`src/rtl/fir_stream_driver_if.sv`:
```
// Handshake bundle between the FIR stream driver and its environment: input sample
// stream, FIR controller start/done handshake, and output result stream.
interface fir_stream_driver_if #(
  parameter int DATA_W = 16,
  parameter int OUT_W  = 32
);
  logic              in_valid;
  logic [DATA_W-1:0] in_data;
  logic              in_ready;

  logic              fir_ready;
  logic [DATA_W-1:0] fir_x;
  logic              fir_done;
  logic [OUT_W-1:0]  fir_y;

  logic              out_valid;
  logic [OUT_W-1:0]  out_data;
  logic              out_ready;

  // master: the driver block itself
  modport master (
    input  in_valid, in_data,
    output in_ready,
    output fir_ready, fir_x,
    input  fir_done, fir_y,
    output out_valid, out_data,
    input  out_ready
  );

  // slave: the sample source, FIR controller and result consumer
  modport slave (
    output in_valid, in_data,
    input  in_ready,
    input  fir_ready, fir_x,
    output fir_done, fir_y,
    input  out_valid, out_data,
    output out_ready
  );
endinterface

```
`src/rtl/fir_stream_driver.sv`:
```
// Initiator for the FIR pipeline controller: accepts a sample, pulses fir_ready, waits for
// fir_done and queues fir_y in a small output FIFO. Optional wait timeout: FIR_TIMEOUT_EN.
module fir_stream_driver #(
  parameter int DATA_W    = 16,
  parameter int OUT_W     = 32,
  parameter int OUT_DEPTH = 4,
  parameter int TIMEOUT   = 1023
)(
  input  logic                clk,
  input  logic                rst,
  fir_stream_driver_if.master bus,
  output logic                busy,
  output logic [15:0]         sample_cnt,
  output logic                timeout_err
);

  localparam int AW = (OUT_DEPTH > 1) ? $clog2(OUT_DEPTH) : 1;
  localparam int CW = $clog2(OUT_DEPTH + 1);
  localparam logic [CW-1:0] DEPTH_C = CW'(OUT_DEPTH);

  if (OUT_DEPTH < 2 || (OUT_DEPTH & (OUT_DEPTH - 1)) != 0 || TIMEOUT < 1) begin : g_bad_param
    $error("fir_stream_driver: OUT_DEPTH must be a power of two >= 2 and TIMEOUT >= 1");
  end

  typedef enum logic [1:0] {IDLE, ISSUE, WAIT} state_t;

  state_t            state;
  logic [DATA_W-1:0] fir_x_q;
  logic              fir_ready_q;
  logic [OUT_W-1:0]  mem [OUT_DEPTH];
  logic [AW-1:0]     rd_ptr, wr_ptr;
  logic [CW-1:0]     count;
  logic              accept, push, pop;

  // Only IDLE accepts, and a slot is reserved for the whole pass, so checking the
  // count here is enough to make the later push always fit.
  assign bus.in_ready  = !rst && (state == IDLE) && (count < DEPTH_C);
  assign accept        = bus.in_valid && bus.in_ready;
  assign push          = (state == WAIT) && bus.fir_done;
  assign pop           = (count != '0) && bus.out_ready;
  assign bus.out_valid = (count != '0);
  assign bus.out_data  = mem[rd_ptr];
  assign bus.fir_ready = fir_ready_q;
  assign bus.fir_x     = fir_x_q;

`ifdef FIR_TIMEOUT_EN
  localparam int TW = $clog2(TIMEOUT + 1);
  logic [TW-1:0] wait_cnt;
  logic          timeout_q;
  logic          expire;
  assign expire      = (wait_cnt == TW'(TIMEOUT - 1));
  assign timeout_err = timeout_q;
`else
  assign timeout_err = 1'b0;
`endif

  always_ff @(posedge clk or posedge rst) begin
    if (rst) begin
      state       <= IDLE;
      fir_x_q     <= '0;
      fir_ready_q <= 1'b0;
      busy        <= 1'b0;
      sample_cnt  <= '0;
`ifdef FIR_TIMEOUT_EN
      wait_cnt    <= '0;
      timeout_q   <= 1'b0;
`endif
    end else begin
      case (state)
        IDLE: begin
          if (accept) begin
            fir_x_q     <= bus.in_data;
            fir_ready_q <= 1'b1;
            busy        <= 1'b1;
            state       <= ISSUE;
          end
        end
        ISSUE: begin
          fir_ready_q <= 1'b0;
          state       <= WAIT;
`ifdef FIR_TIMEOUT_EN
          wait_cnt    <= '0;
`endif
        end
        WAIT: begin
          // done on the expiry cycle still counts as a normal completion
          if (bus.fir_done) begin
            sample_cnt <= sample_cnt + 16'd1;
            busy       <= 1'b0;
            state      <= IDLE;
          end
`ifdef FIR_TIMEOUT_EN
          else if (expire) begin
            // leaving WAIT without a push frees the reserved slot
            timeout_q <= 1'b1;
            busy      <= 1'b0;
            state     <= IDLE;
          end else begin
            wait_cnt <= wait_cnt + 1'b1;
          end
`endif
        end
        default: begin
          fir_ready_q <= 1'b0;
          busy        <= 1'b0;
          state       <= IDLE;
        end
      endcase
    end
  end

  always_ff @(posedge clk or posedge rst) begin
    if (rst) begin
      rd_ptr <= '0;
      wr_ptr <= '0;
      count  <= '0;
      for (int i = 0; i < OUT_DEPTH; i++) mem[i] <= '0;
    end else begin
      if (push) begin
        mem[wr_ptr] <= bus.fir_y;
        wr_ptr      <= wr_ptr + 1'b1;
      end
      if (pop) rd_ptr <= rd_ptr + 1'b1;
      case ({push, pop})
        2'b10:   count <= count + 1'b1;
        2'b01:   count <= count - 1'b1;
        default: count <= count;
      endcase
    end
  end

  a_no_overflow: assert property (@(posedge clk) disable iff (rst) !(push && count == DEPTH_C));

endmodule

```
`src/flat_wrapper.sv`:
```
// flat-port wrapper written by rule: the top's interface ports become plain ports
module fir_stream_driver_flat 
#(
  parameter int DATA_W    = 16,
  parameter int OUT_W     = 32,
  parameter int OUT_DEPTH = 4,
  parameter int TIMEOUT   = 1023
)
  (clk, rst, busy, sample_cnt, timeout_err, bus_in_valid, bus_in_data, bus_in_ready, bus_fir_ready, bus_fir_x, bus_fir_done, bus_fir_y, bus_out_valid, bus_out_data, bus_out_ready);
  fir_stream_driver_if #(.DATA_W(DATA_W), .OUT_W(OUT_W)) bus_i ();
  input  logic clk;
  input  logic rst;
  output logic busy;
  output logic [15:0] sample_cnt;
  output logic timeout_err;
  input wire logic [$bits(bus_i.in_valid)-1:0] bus_in_valid;
  input wire logic [$bits(bus_i.in_data)-1:0] bus_in_data;
  output wire logic [$bits(bus_i.in_ready)-1:0] bus_in_ready;
  output wire logic [$bits(bus_i.fir_ready)-1:0] bus_fir_ready;
  output wire logic [$bits(bus_i.fir_x)-1:0] bus_fir_x;
  input wire logic [$bits(bus_i.fir_done)-1:0] bus_fir_done;
  input wire logic [$bits(bus_i.fir_y)-1:0] bus_fir_y;
  output wire logic [$bits(bus_i.out_valid)-1:0] bus_out_valid;
  output wire logic [$bits(bus_i.out_data)-1:0] bus_out_data;
  input wire logic [$bits(bus_i.out_ready)-1:0] bus_out_ready;
  assign bus_i.in_valid = bus_in_valid;
  assign bus_i.in_data = bus_in_data;
  assign bus_in_ready = bus_i.in_ready;
  assign bus_fir_ready = bus_i.fir_ready;
  assign bus_fir_x = bus_i.fir_x;
  assign bus_i.fir_done = bus_fir_done;
  assign bus_i.fir_y = bus_fir_y;
  assign bus_out_valid = bus_i.out_valid;
  assign bus_out_data = bus_i.out_data;
  assign bus_i.out_ready = bus_out_ready;
  fir_stream_driver #(.DATA_W(DATA_W), .OUT_W(OUT_W), .OUT_DEPTH(OUT_DEPTH), .TIMEOUT(TIMEOUT)) u_core (.clk(clk), .rst(rst), .bus(bus_i), .busy(busy), .sample_cnt(sample_cnt), .timeout_err(timeout_err));
endmodule
```
`config.mk`:
```
export PLATFORM = ihp-sg13g2
export DESIGN_NAME = fir_stream_driver_flat
export DESIGN_NICKNAME = d
export VERILOG_FILES = /design/src/rtl/fir_stream_driver_if.sv /design/src/rtl/fir_stream_driver.sv /design/src/flat_wrapper.sv
export SDC_FILE = /design/constraint.sdc
export NUM_CORES = 1
export LEC_CHECK = 0
export ABC_AREA = 1
export BUFFER_PORTS_ARGS = -buffer_cell sg13g2_buf_2
export CELL_PAD_IN_SITES_DETAIL_PLACEMENT = 0
export CELL_PAD_IN_SITES_GLOBAL_PLACEMENT = 1
export CORE_ASPECT_RATIO = 0.6
export CORE_MARGIN = 18
export CORE_UTILIZATION = 49
export DETAILED_ROUTE_END_ITERATION = 16
export MAX_ROUTING_LAYER = Metal4
export PLACE_DENSITY_LB_ADDON = 0.1
export SLEW_MARGIN = 10
export SYNTH_ARGS = -nofsm -noshare
export SYNTH_HDL_FRONTEND = slang
export SYNTH_SLANG_ARGS = --single-unit
```
`constraint.sdc`:
```
create_clock -name clk -period 9.6 [get_ports clk]
set_input_delay 0.96 -clock clk [delete_from_list [all_inputs] [get_ports clk]]
set_output_delay 0.96 -clock clk [all_outputs]
set_load 0.05 [all_outputs]
```
# Word level (Yosys, flattened, before mapping)
# Cells that the tools add are included.
[word_totals]
register_bits = 171
inputBits = 53
word_cells = 60
output_inout_bits = 69
[classes]
n_addsub = 5
n_eq_ne = 6
n_reduce_logical = 15
n_lt_le_gt_ge = 4
n_mux = 14
n_bitwise = 4
[ops]
columns = ["operator", "count"]
rows = [
  ["128-bit bitwise mux", 1],
  ["32-bit two-way mux", 3],
  ["32-bit binary-select mux with 2-bit select", 1],
  ["32-bit demux with 2-bit select", 1],
  ["16-bit by 1-bit adder with 16-bit output, second input constant", 1],
  ["2-bit AND reduction", 4],
  ["3-bit greater-or-equal comparator, second input constant", 2],
  ["1-bit logical AND", 6],
  ["2-bit NOT with 3-bit output", 2],
  ["2-bit one-hot mux with 3 select lines", 1],
  ["3-bit one-hot mux with 2 select lines", 1],
  ["2-bit by 1-bit adder with 2-bit output, second input constant", 2],
  ["2-bit by 1-bit equality test with 1-bit output, second input constant", 2],
  ["2-bit equality test, second input constant", 2],
  ["2-bit two-way mux", 2],
  ["3-bit by 1-bit adder with 3-bit output, second input constant", 1],
  ["3-bit by 1-bit less-than comparator with 1-bit output, second input constant", 1],
  ["3-bit less-than comparator, second input constant", 1],
  ["1-bit one-hot mux with 3 select lines", 1],
  ["3-bit AND reduction", 1],
  ["3-bit nonzero test", 1],
  ["3-bit by 1-bit subtractor with 3-bit output, second input constant", 1],
  ["2-bit logical NOT", 1],
  ["1-bit two-way mux", 2],
  ["6 further kinds", 7],
]

# Depth between registers and ports, before layout
# Gate-level depths: netlist of the first run.
[depth]
ltp_word = 6
ltp_mapped = 9
depth_no_buf = 8

# Worst setup path before layout of the first run
# OpenSTA, ideal clock, no wires.
[synth_path]
kind = "input to output"
from = "input port rst"
to = "output port bus_in_ready"
slack_ps = 6999
arrival_time_ps = 1641
path_stages = 1
path_buffers = 0
cell_sequence = "nor4_1"
[synth_via]
elab_chain_cells = 3
[synth_rtl]
columns = ["element", "line", "text"]
rows = [
  ["start: declaration", "flat_wrapper.sv:12", "input logic rst;"],
  ["1-bit logical NOT (no source line)", "-", ""],
  ["1-bit logical AND (2 in a row)", "fir_stream_driver.sv:37", "assign bus.in_ready = !rst && (state == IDLE) && (count < DEPTH_C);"],
  ["end: declaration", "flat_wrapper.sv:18", "output wire logic [$bits(bus_i.in_ready)-1:0] bus_in_ready;"],
]
# Every way passes these cells.

# Final worst setup path of the first run
[layout_path]
from = "register u_core.rd_ptr[0]"
to = "output port bus_out_data[18]"
[layout_via]
elab_chain_cells = 4
[layout_rtl]
columns = ["element", "line", "text"]
rows = [
  ["start: declaration", "fir_stream_driver.sv:31", "logic [AW-1:0] rd_ptr, wr_ptr;"],
  ["start signal: assignment", "fir_stream_driver.sv:123", "if (pop) rd_ptr <= rd_ptr + 1'b1;"],
  ["2-bit NOT with 3-bit output (not written as such)", "fir_stream_driver.sv:42", "assign bus.out_data = mem[rd_ptr];"],
  ["32-bit binary-select mux with 2-bit select", "fir_stream_driver.sv:42", ""],
  ["32-bit two-way mux (not written as such) (2 in a row)", "fir_stream_driver.sv:42", ""],
  ["end: declaration", "flat_wrapper.sv:24", "output wire logic [$bits(bus_i.out_data)-1:0] bus_out_data;"],
]
# Every way passes these cells. The select of a mux whose other input is x is not followed.

==> results.md, run 1 <==
* Gr usage total at 11.7%
* Syn nets at 840
* Placed Instances at 949
* Synth Instances at 787
* Post-Layout Cell Count at 1009
* Synth Register Bits at 171
* Status: finished with violations
* PostCTS Resize Cnt at 0
* Total gr overflow at 0
* Worst Skew at 5.72 ps
* Antenna Cells at 0
* Via count at 5999
* CP startpoint kind: flip-flop
* RSZ-0062 raised after global routing: no
* Worst-path cell chain: buf_1 > buf_1 > buf_1 > buf_1 > a21oi_1 > a22oi_1 > buf_2
* Fmax at 378 MHz
* Post-Syn Area at 0.0138 mm^2
* Worst path max stage delay at 230 ps
* WS Path Type: reg2out
* Post-CTS Hold Fix Bufs at 0
* Worst hold margin at 286 ps
* Setup bufs post-CTS at 0
* Commonest non-fill, non-tap cell in the layout: dfrbpq_1
* H-Tree Depth at 5
* Clock root buffer: buf_8
* Crit path max fanout at 8
* Crit. End Element: output pin
* Maximum VDD drop at 0.00181 V
* # fillers at 1450
* Slack of the critical path at 6960 ps
* Failing checks: fanout limit
* Die Area at 0.0418 mm^2
* Drt first pass iters at 4
* First DRT Iteration DRCs at 239
* Family with the most delay on the worst path: buffers and inverters
* Largest net degree at the start of global routing at 17
* Pleak at 806 nW
* Share of layout cells above drive strength 1 at 17.9%
* Setup TNS at 0 ps
* Post-synthesis sequential area ratio at 60.9%
* Post-Syn Area per Cell at 17.5 um^2
* Die Width at 252 um
* Final Hold Fails at 0
* Max-fanout violation count at 1
* IO buf count at 120
* Most frequent cells in the layout: dfrbpq_1, a21oi_1, buf_2
* Clk buf depth at 3
* Placer Congestion at 0.638
* Avg Vias per Cell at 5.95
* Hold crit path type: reg2reg
* Post-route ant nets at 0
* Detail Placement HPWL at 20.3 mm
* Unique masters post-synth at 26
* Buffers and inverters on the worst path at 5
* Worst slew pin tran at 269 ps
* Slowest stage cell, crit path: dfrbpq_1
* Initial Util at 49.6%
* Core region area at 0.0278 mm^2
* CTS Sinks at 171
* Tmin final at 2640 ps
* Worst Path Arrival at 1680 ps
* Total CTS buffers at 49
* Final Max Slew Viols at 0
* Boundary pin count at 122
* Final setup violation count at 0
* Worst Path Required at 8640 ps
* Area Growth Syn to Fin at 20.7%
* Yosys warns at 1
* Main synth FF type: dfrbpq_1
* Global-route wire length before repair at 42.9 mm
* DR WL/cell at 26.1 um
* Layout Utilization at 59.8%
* Period utilization at 27.5%
* CTS tree: built
* Die Span Y at 166 um
* Post-route DRC at 0
* FP Rows at 34
* Pre-CTS setup slack at 7100 ps
* NumNets Final at 1053
* Initial antenna violation count at 0
* Placed inst area at 0.0150 mm^2
* Worst-Skew Late Latency at 370 ps
* Relative slew slack at 89.3%
* Cell Pwr Density at 192 mW/mm^2
* Cell repeated most along the worst path: buf_1
* Pwr Total at 3.19 mW
* Final instance area at 0.0166 mm^2
* Tap Count at 0
* Final wirelength at 26.3 mm
* Vias in the first global route at 6672
* Clk pin slew, worst setup/hold paths at 30 ps
* Max Cap Violations at 0
-- final cells by class --
class | instances | area [um^2] | area share (%)
clock buffers | 49 | 1500 | 9.06
clock inverters | 11 | 59.9 | 0.361
inverters | 55 | 301 | 1.81
multi-input cells | 506 | 4570 | 27.5
flip-flops and latches | 171 | 8380 | 50.5
tie cells | 1 | 7.26 | 0.0437
repair buffers | 216 | 1790 | 10.8
-- path summary, 6_finish.rpt --
kind	from	slack, ps	cells past startpoint	end
max	u_core.rd_ptr[0]	6960	7	bus_out_data[18]
min	u_core.sample_cnt[15]	290	1	u_core.sample_cnt[15]
max reg2reg	u_core.state[1]	7910	10	u_core.mem[87]
min reg2reg	u_core.sample_cnt[15]	290	1	u_core.sample_cnt[15]
max in group asynchronous	rst	7520	7	u_core.mem[22]
min in group asynchronous	rst	860	2	u_core.bus.fir_x[0]
-- worst reg2reg max path, delay by kind of cell, from the launching register on --
family / cells / stage delay (ps)
AND/OR/NAND/NOR: 3 / 420
buffers and inverters: 6 / 880
flip-flops: 1 / 190
AO/OA/AOI/OAI: 1 / 60
-- logic make-up (layout without fill, tap and decap cells) --
kind of cell              after synthesis  count (layout)  synth area share (%)
and+or+nand+nor                       237             237                  13.2
AOI/OAI and AO/OA                     235             235                  15.9
DFF                                   171             171                  60.9
buffers and inverters                 109             331                  5.87
xor gates and xnor gates               18              18                  1.90
muxes                                  16              16                  2.11
other                                   1               1                0.0528
-- synth_stat cells (8+ instances only) --
library cell  instances  area share [%]
mux2_1               16             2.1
buf_2                22             1.5
nand2_1             106             5.6
a21oi_1             165              11
a22oi_1              33             2.6
nor2_1              106             5.6
inv_1                54             2.1
dfrbpq_1            171              61
o21ai_1              36             2.4
buf_4                 8            0.84
xnor2_1              14             1.5
buf_1                23             1.2
-- state kept, by name (all words and copies together), names as in the netlist, 2 cells and up --
signal	cells
u_core.mem	128
u_core.bus.fir_x	16
u_core.sample_cnt	16
u_core.count	3
u_core.rd_ptr	2
u_core.state	2
u_core.wr_ptr	2
-- layer usage --
| layer | global-route usage (%) | share of wire [%] | wire, um | up-vias |
|---|---|---|---|---|
| Metal4 | 0 | 0.54 | 141 | 0 |
| Metal3 | 14.3 | 47 | 12300 | 34 |
| Metal1 | - | - | - | 3173 |
| Metal5 | - | 0 | 0 | - |
| Metal2 | 19.9 | 53 | 13900 | 2792 |
-- report_power, final --
| group | switching (mW) | internal (mW) | total (mW) |
|---|---|---|---|
| registers | 0.117 | 1.41 | 1.52 |
| clock network | 0.233 | 0.497 | 0.731 |
| logic | 0.644 | 0.295 | 0.939 |
(Power assumes the default switching activity.)
==> run 2: changes to the inputs <==
Settings changed: CORE_UTILIZATION 49 to 46.
Clock period 9.6 ns to 2.7 ns, I/O delays scaled along.
==> results.md, run 2 (same netlist as run 1, synthesis figures left out) <==
* Initial Util at 46.7% (-2.9 points)
* CTS tree: built
* PostCTS Resize Cnt at 0 (unchanged)
* NumNets Final at 1053 (unchanged)
* Fmax at 484 MHz
* Post-route ant nets at 0 (unchanged)
* Max reg flops at 128 (unchanged)
* Switch share at 31.3% (+0.20 points)
* Max-fanout violation count at 1 (unchanged)
* Setup bufs post-CTS at 0 (unchanged)
* Total CTS buffers at 49 (unchanged)
* RSZ-0062 raised after global routing: no
* Relative slew slack at 85.6% (-3.7 points)
* Area Growth Syn to Fin at 20.7% (about the same)
* H-Tree Depth at 5 (unchanged)
* Post-route DRC at 0 (unchanged)
* Total net switching power at 3.57 mW (+260%)
* CP startpoint kind: flip-flop
* Metal3 wire len at 12.2 mm (-0.73%)
* Worst Path Required at 2430 ps (-6210 ps)
* IO buf count at 120 (unchanged)
* Clk pin slew, worst setup/hold paths at 30 ps (about the same)
* Clock root buffer: buf_8
* Slack of the critical path at 635 ps (-6320 ps)
* R2r endpoint: u_core.mem[4]
* Total gr overflow at 0 (unchanged)
* Antenna Cells at 0 (unchanged)
* Final Max Slew Viols at 0 (unchanged)
* Tmin final at 2060 ps
* CTS Sinks at 171 (unchanged)
* Worst slew pin tran at 361 ps (+91.8 ps)
* Period utilization at 76.5%
* Final Hold Fails at 0 (unchanged)
* Clk buf depth at 3 (unchanged)
* Status: finished with violations
* Cell Pwr Density at 685 mW/mm^2 (+260%)
* First DRT Iteration DRCs at 189 (-21%)
* Boundary pin count at 122 (unchanged)
* Post-CTS Hold Fix Bufs at 0 (unchanged)
* Crit path max fanout at 8 (unchanged)
* Hold crit path type: in2reg
* Worst Skew at 8.96 ps (+3.24 ps)
* Largest Register: u_core.mem
* Vias in the first global route at 6559 (-1.7%)
* Die Span Y at 170 um (+2.5%)
* Failing checks: fanout limit
* Most frequent cells in the layout: dfrbpq_1, a21oi_1, buf_2
* Via count at 6038 (+0.65%)
* Core region area at 0.0295 mm^2 (+6.1%)
* Crit. End Element: output pin
* Worst-Skew Late Latency at 370 ps (about the same)
* Pleak at 912 nW (+13%)
* Tap Count at 0 (unchanged)
* Pre-CTS setup slack at 952 ps (-6150 ps)
* Die Width at 259 um (+2.8%)
* Int Pwr at 7.82 mW (+260%)
* Avg Vias per Cell at 5.98 (+0.65%)
* R2r setup slk at 1060 ps (-6850 ps)
* FP Rows at 35 (+2.9%)
* Final wirelength at 27.3 mm (+3.6%)
* Wl on Metal2 at 14.9 mm (+7.3%)
* Hold path start: bus_in_data[12]
* Largest net degree at the start of global routing at 17 (unchanged)
* Detail Placement HPWL at 20.9 mm (+2.9%)
* Drt first pass iters at 4 (unchanged)
* Max Cap Violations at 0 (unchanged)
* Gate power share at 29.5% (about the same)
* Maximum VDD drop at 0.00627 V (+250%)
* # fillers at 1589 (+9.6%)
* Hold-critical path depth at 2 (+1)
* Worst r2r src: u_core.state[1]
* Setup TNS at 0 ps (unchanged)
* Clock power frac at 22.9% (about the same)
* Placer Congestion at 0.613 (-3.9%)
* Global-route wire length before repair at 43.2 mm (+0.61%)
* Worst Path Arrival at 1790 ps (+110 ps)
* Final setup violation count at 0 (unchanged)
* Gr usage total at 11.4% (-0.29 points)
* Initial antenna violation count at 0 (unchanged)
* Flop pwr share at 47.6% (about the same)
* Die Area at 0.0441 mm^2 (+5.3%)
* Commonest non-fill, non-tap cell in the layout: dfrbpq_1
* Worst Reg2Reg Path Length in Cells at 9 (-1)
* Min-Delay Endpoint: u_core.bus.fir_x[12]
* Share of layout cells above drive strength 1 at 18.5% (+0.59 points)
* WS Path Type: reg2out
* WL Metal4 at 168 um (+19%)
* DR WL/cell at 27.0 um (+3.6%)
## run 2: area by class of cell
cell class	instances	area (um^2)	area share, %
Clock buffer	49	1500	9.05
Tie cell	1	7.26	0.0437
Multi-Input combinational cell	506	4570	27.5
Inverter	55	303	1.82
Sequential cell	171	8380	50.4
Clock inverter	11	59.9	0.360
Timing Repair Buffer	216	1790	10.8
## run 2: how the worst max path moves through the flow
| stage | startpoint | to | slack, ps |
|---|---|---|---|
| finish | u_core.rd_ptr[0] | bus_out_data[22] | 640 |
| global route | u_core.rd_ptr[0] | bus_out_data[22] | 500 |
| CTS | u_core.rd_ptr[0] | bus_out_data[22] | 630 |
| detailed placement | bus_fir_done | u_core.mem[4] | 950 |
| global placement | bus_fir_done | u_core.mem[37] | 1000 |
| floorplan | rst | u_core.bus.fir_ready | 740 |
## run 2: per-layer routing
layer / vias to the layer above / share of wire, % / track usage (%)
Metal2: 2817 / 55 / 20.1
Metal3: 35 / 45 / 13.3
Metal4: 0 / 0.62 / 0.0303
Metal1: 3186 / - / -
Metal5: - / 0 / -
## run 2: power by group through the flow
stage               registers [mW]  clock network (mW)  logic [mW]
floorplan                     5.61                   0        2.14
global placement              5.42                   0        3.33
detailed placement            5.44                   0        3.39
CTS                           5.42                2.63        3.41
global route                  5.51                2.74        3.68
finish                        5.42                2.61        3.36
## run 2: metrics by stage
stage	std cells	hold WS, ps	total power [mW]	instance area [um^2]	utilization, %
4_1_cts	1009	69.3	11.5	16600	56.4
5_1_grt	1009	56.7	11.9	16600	56.4
6_report	1009	90.8	11.4	16600	56.4
3_5_place_dp	949	273	8.83	15000	51.1
3_3_place_gp	949	274	8.75	15000	51.1
2_1_floorplan	787	267	7.75	13800	-
## run 2: worst max-delay path, stage by stage, from the launching register on
cell and delay (ps):
dfrbpq_1 210, buf_1 180, buf_1 140, buf_1 160, buf_1 180, buf_1 190
a21oi_1 100, a22oi_1 110, buf_2 170
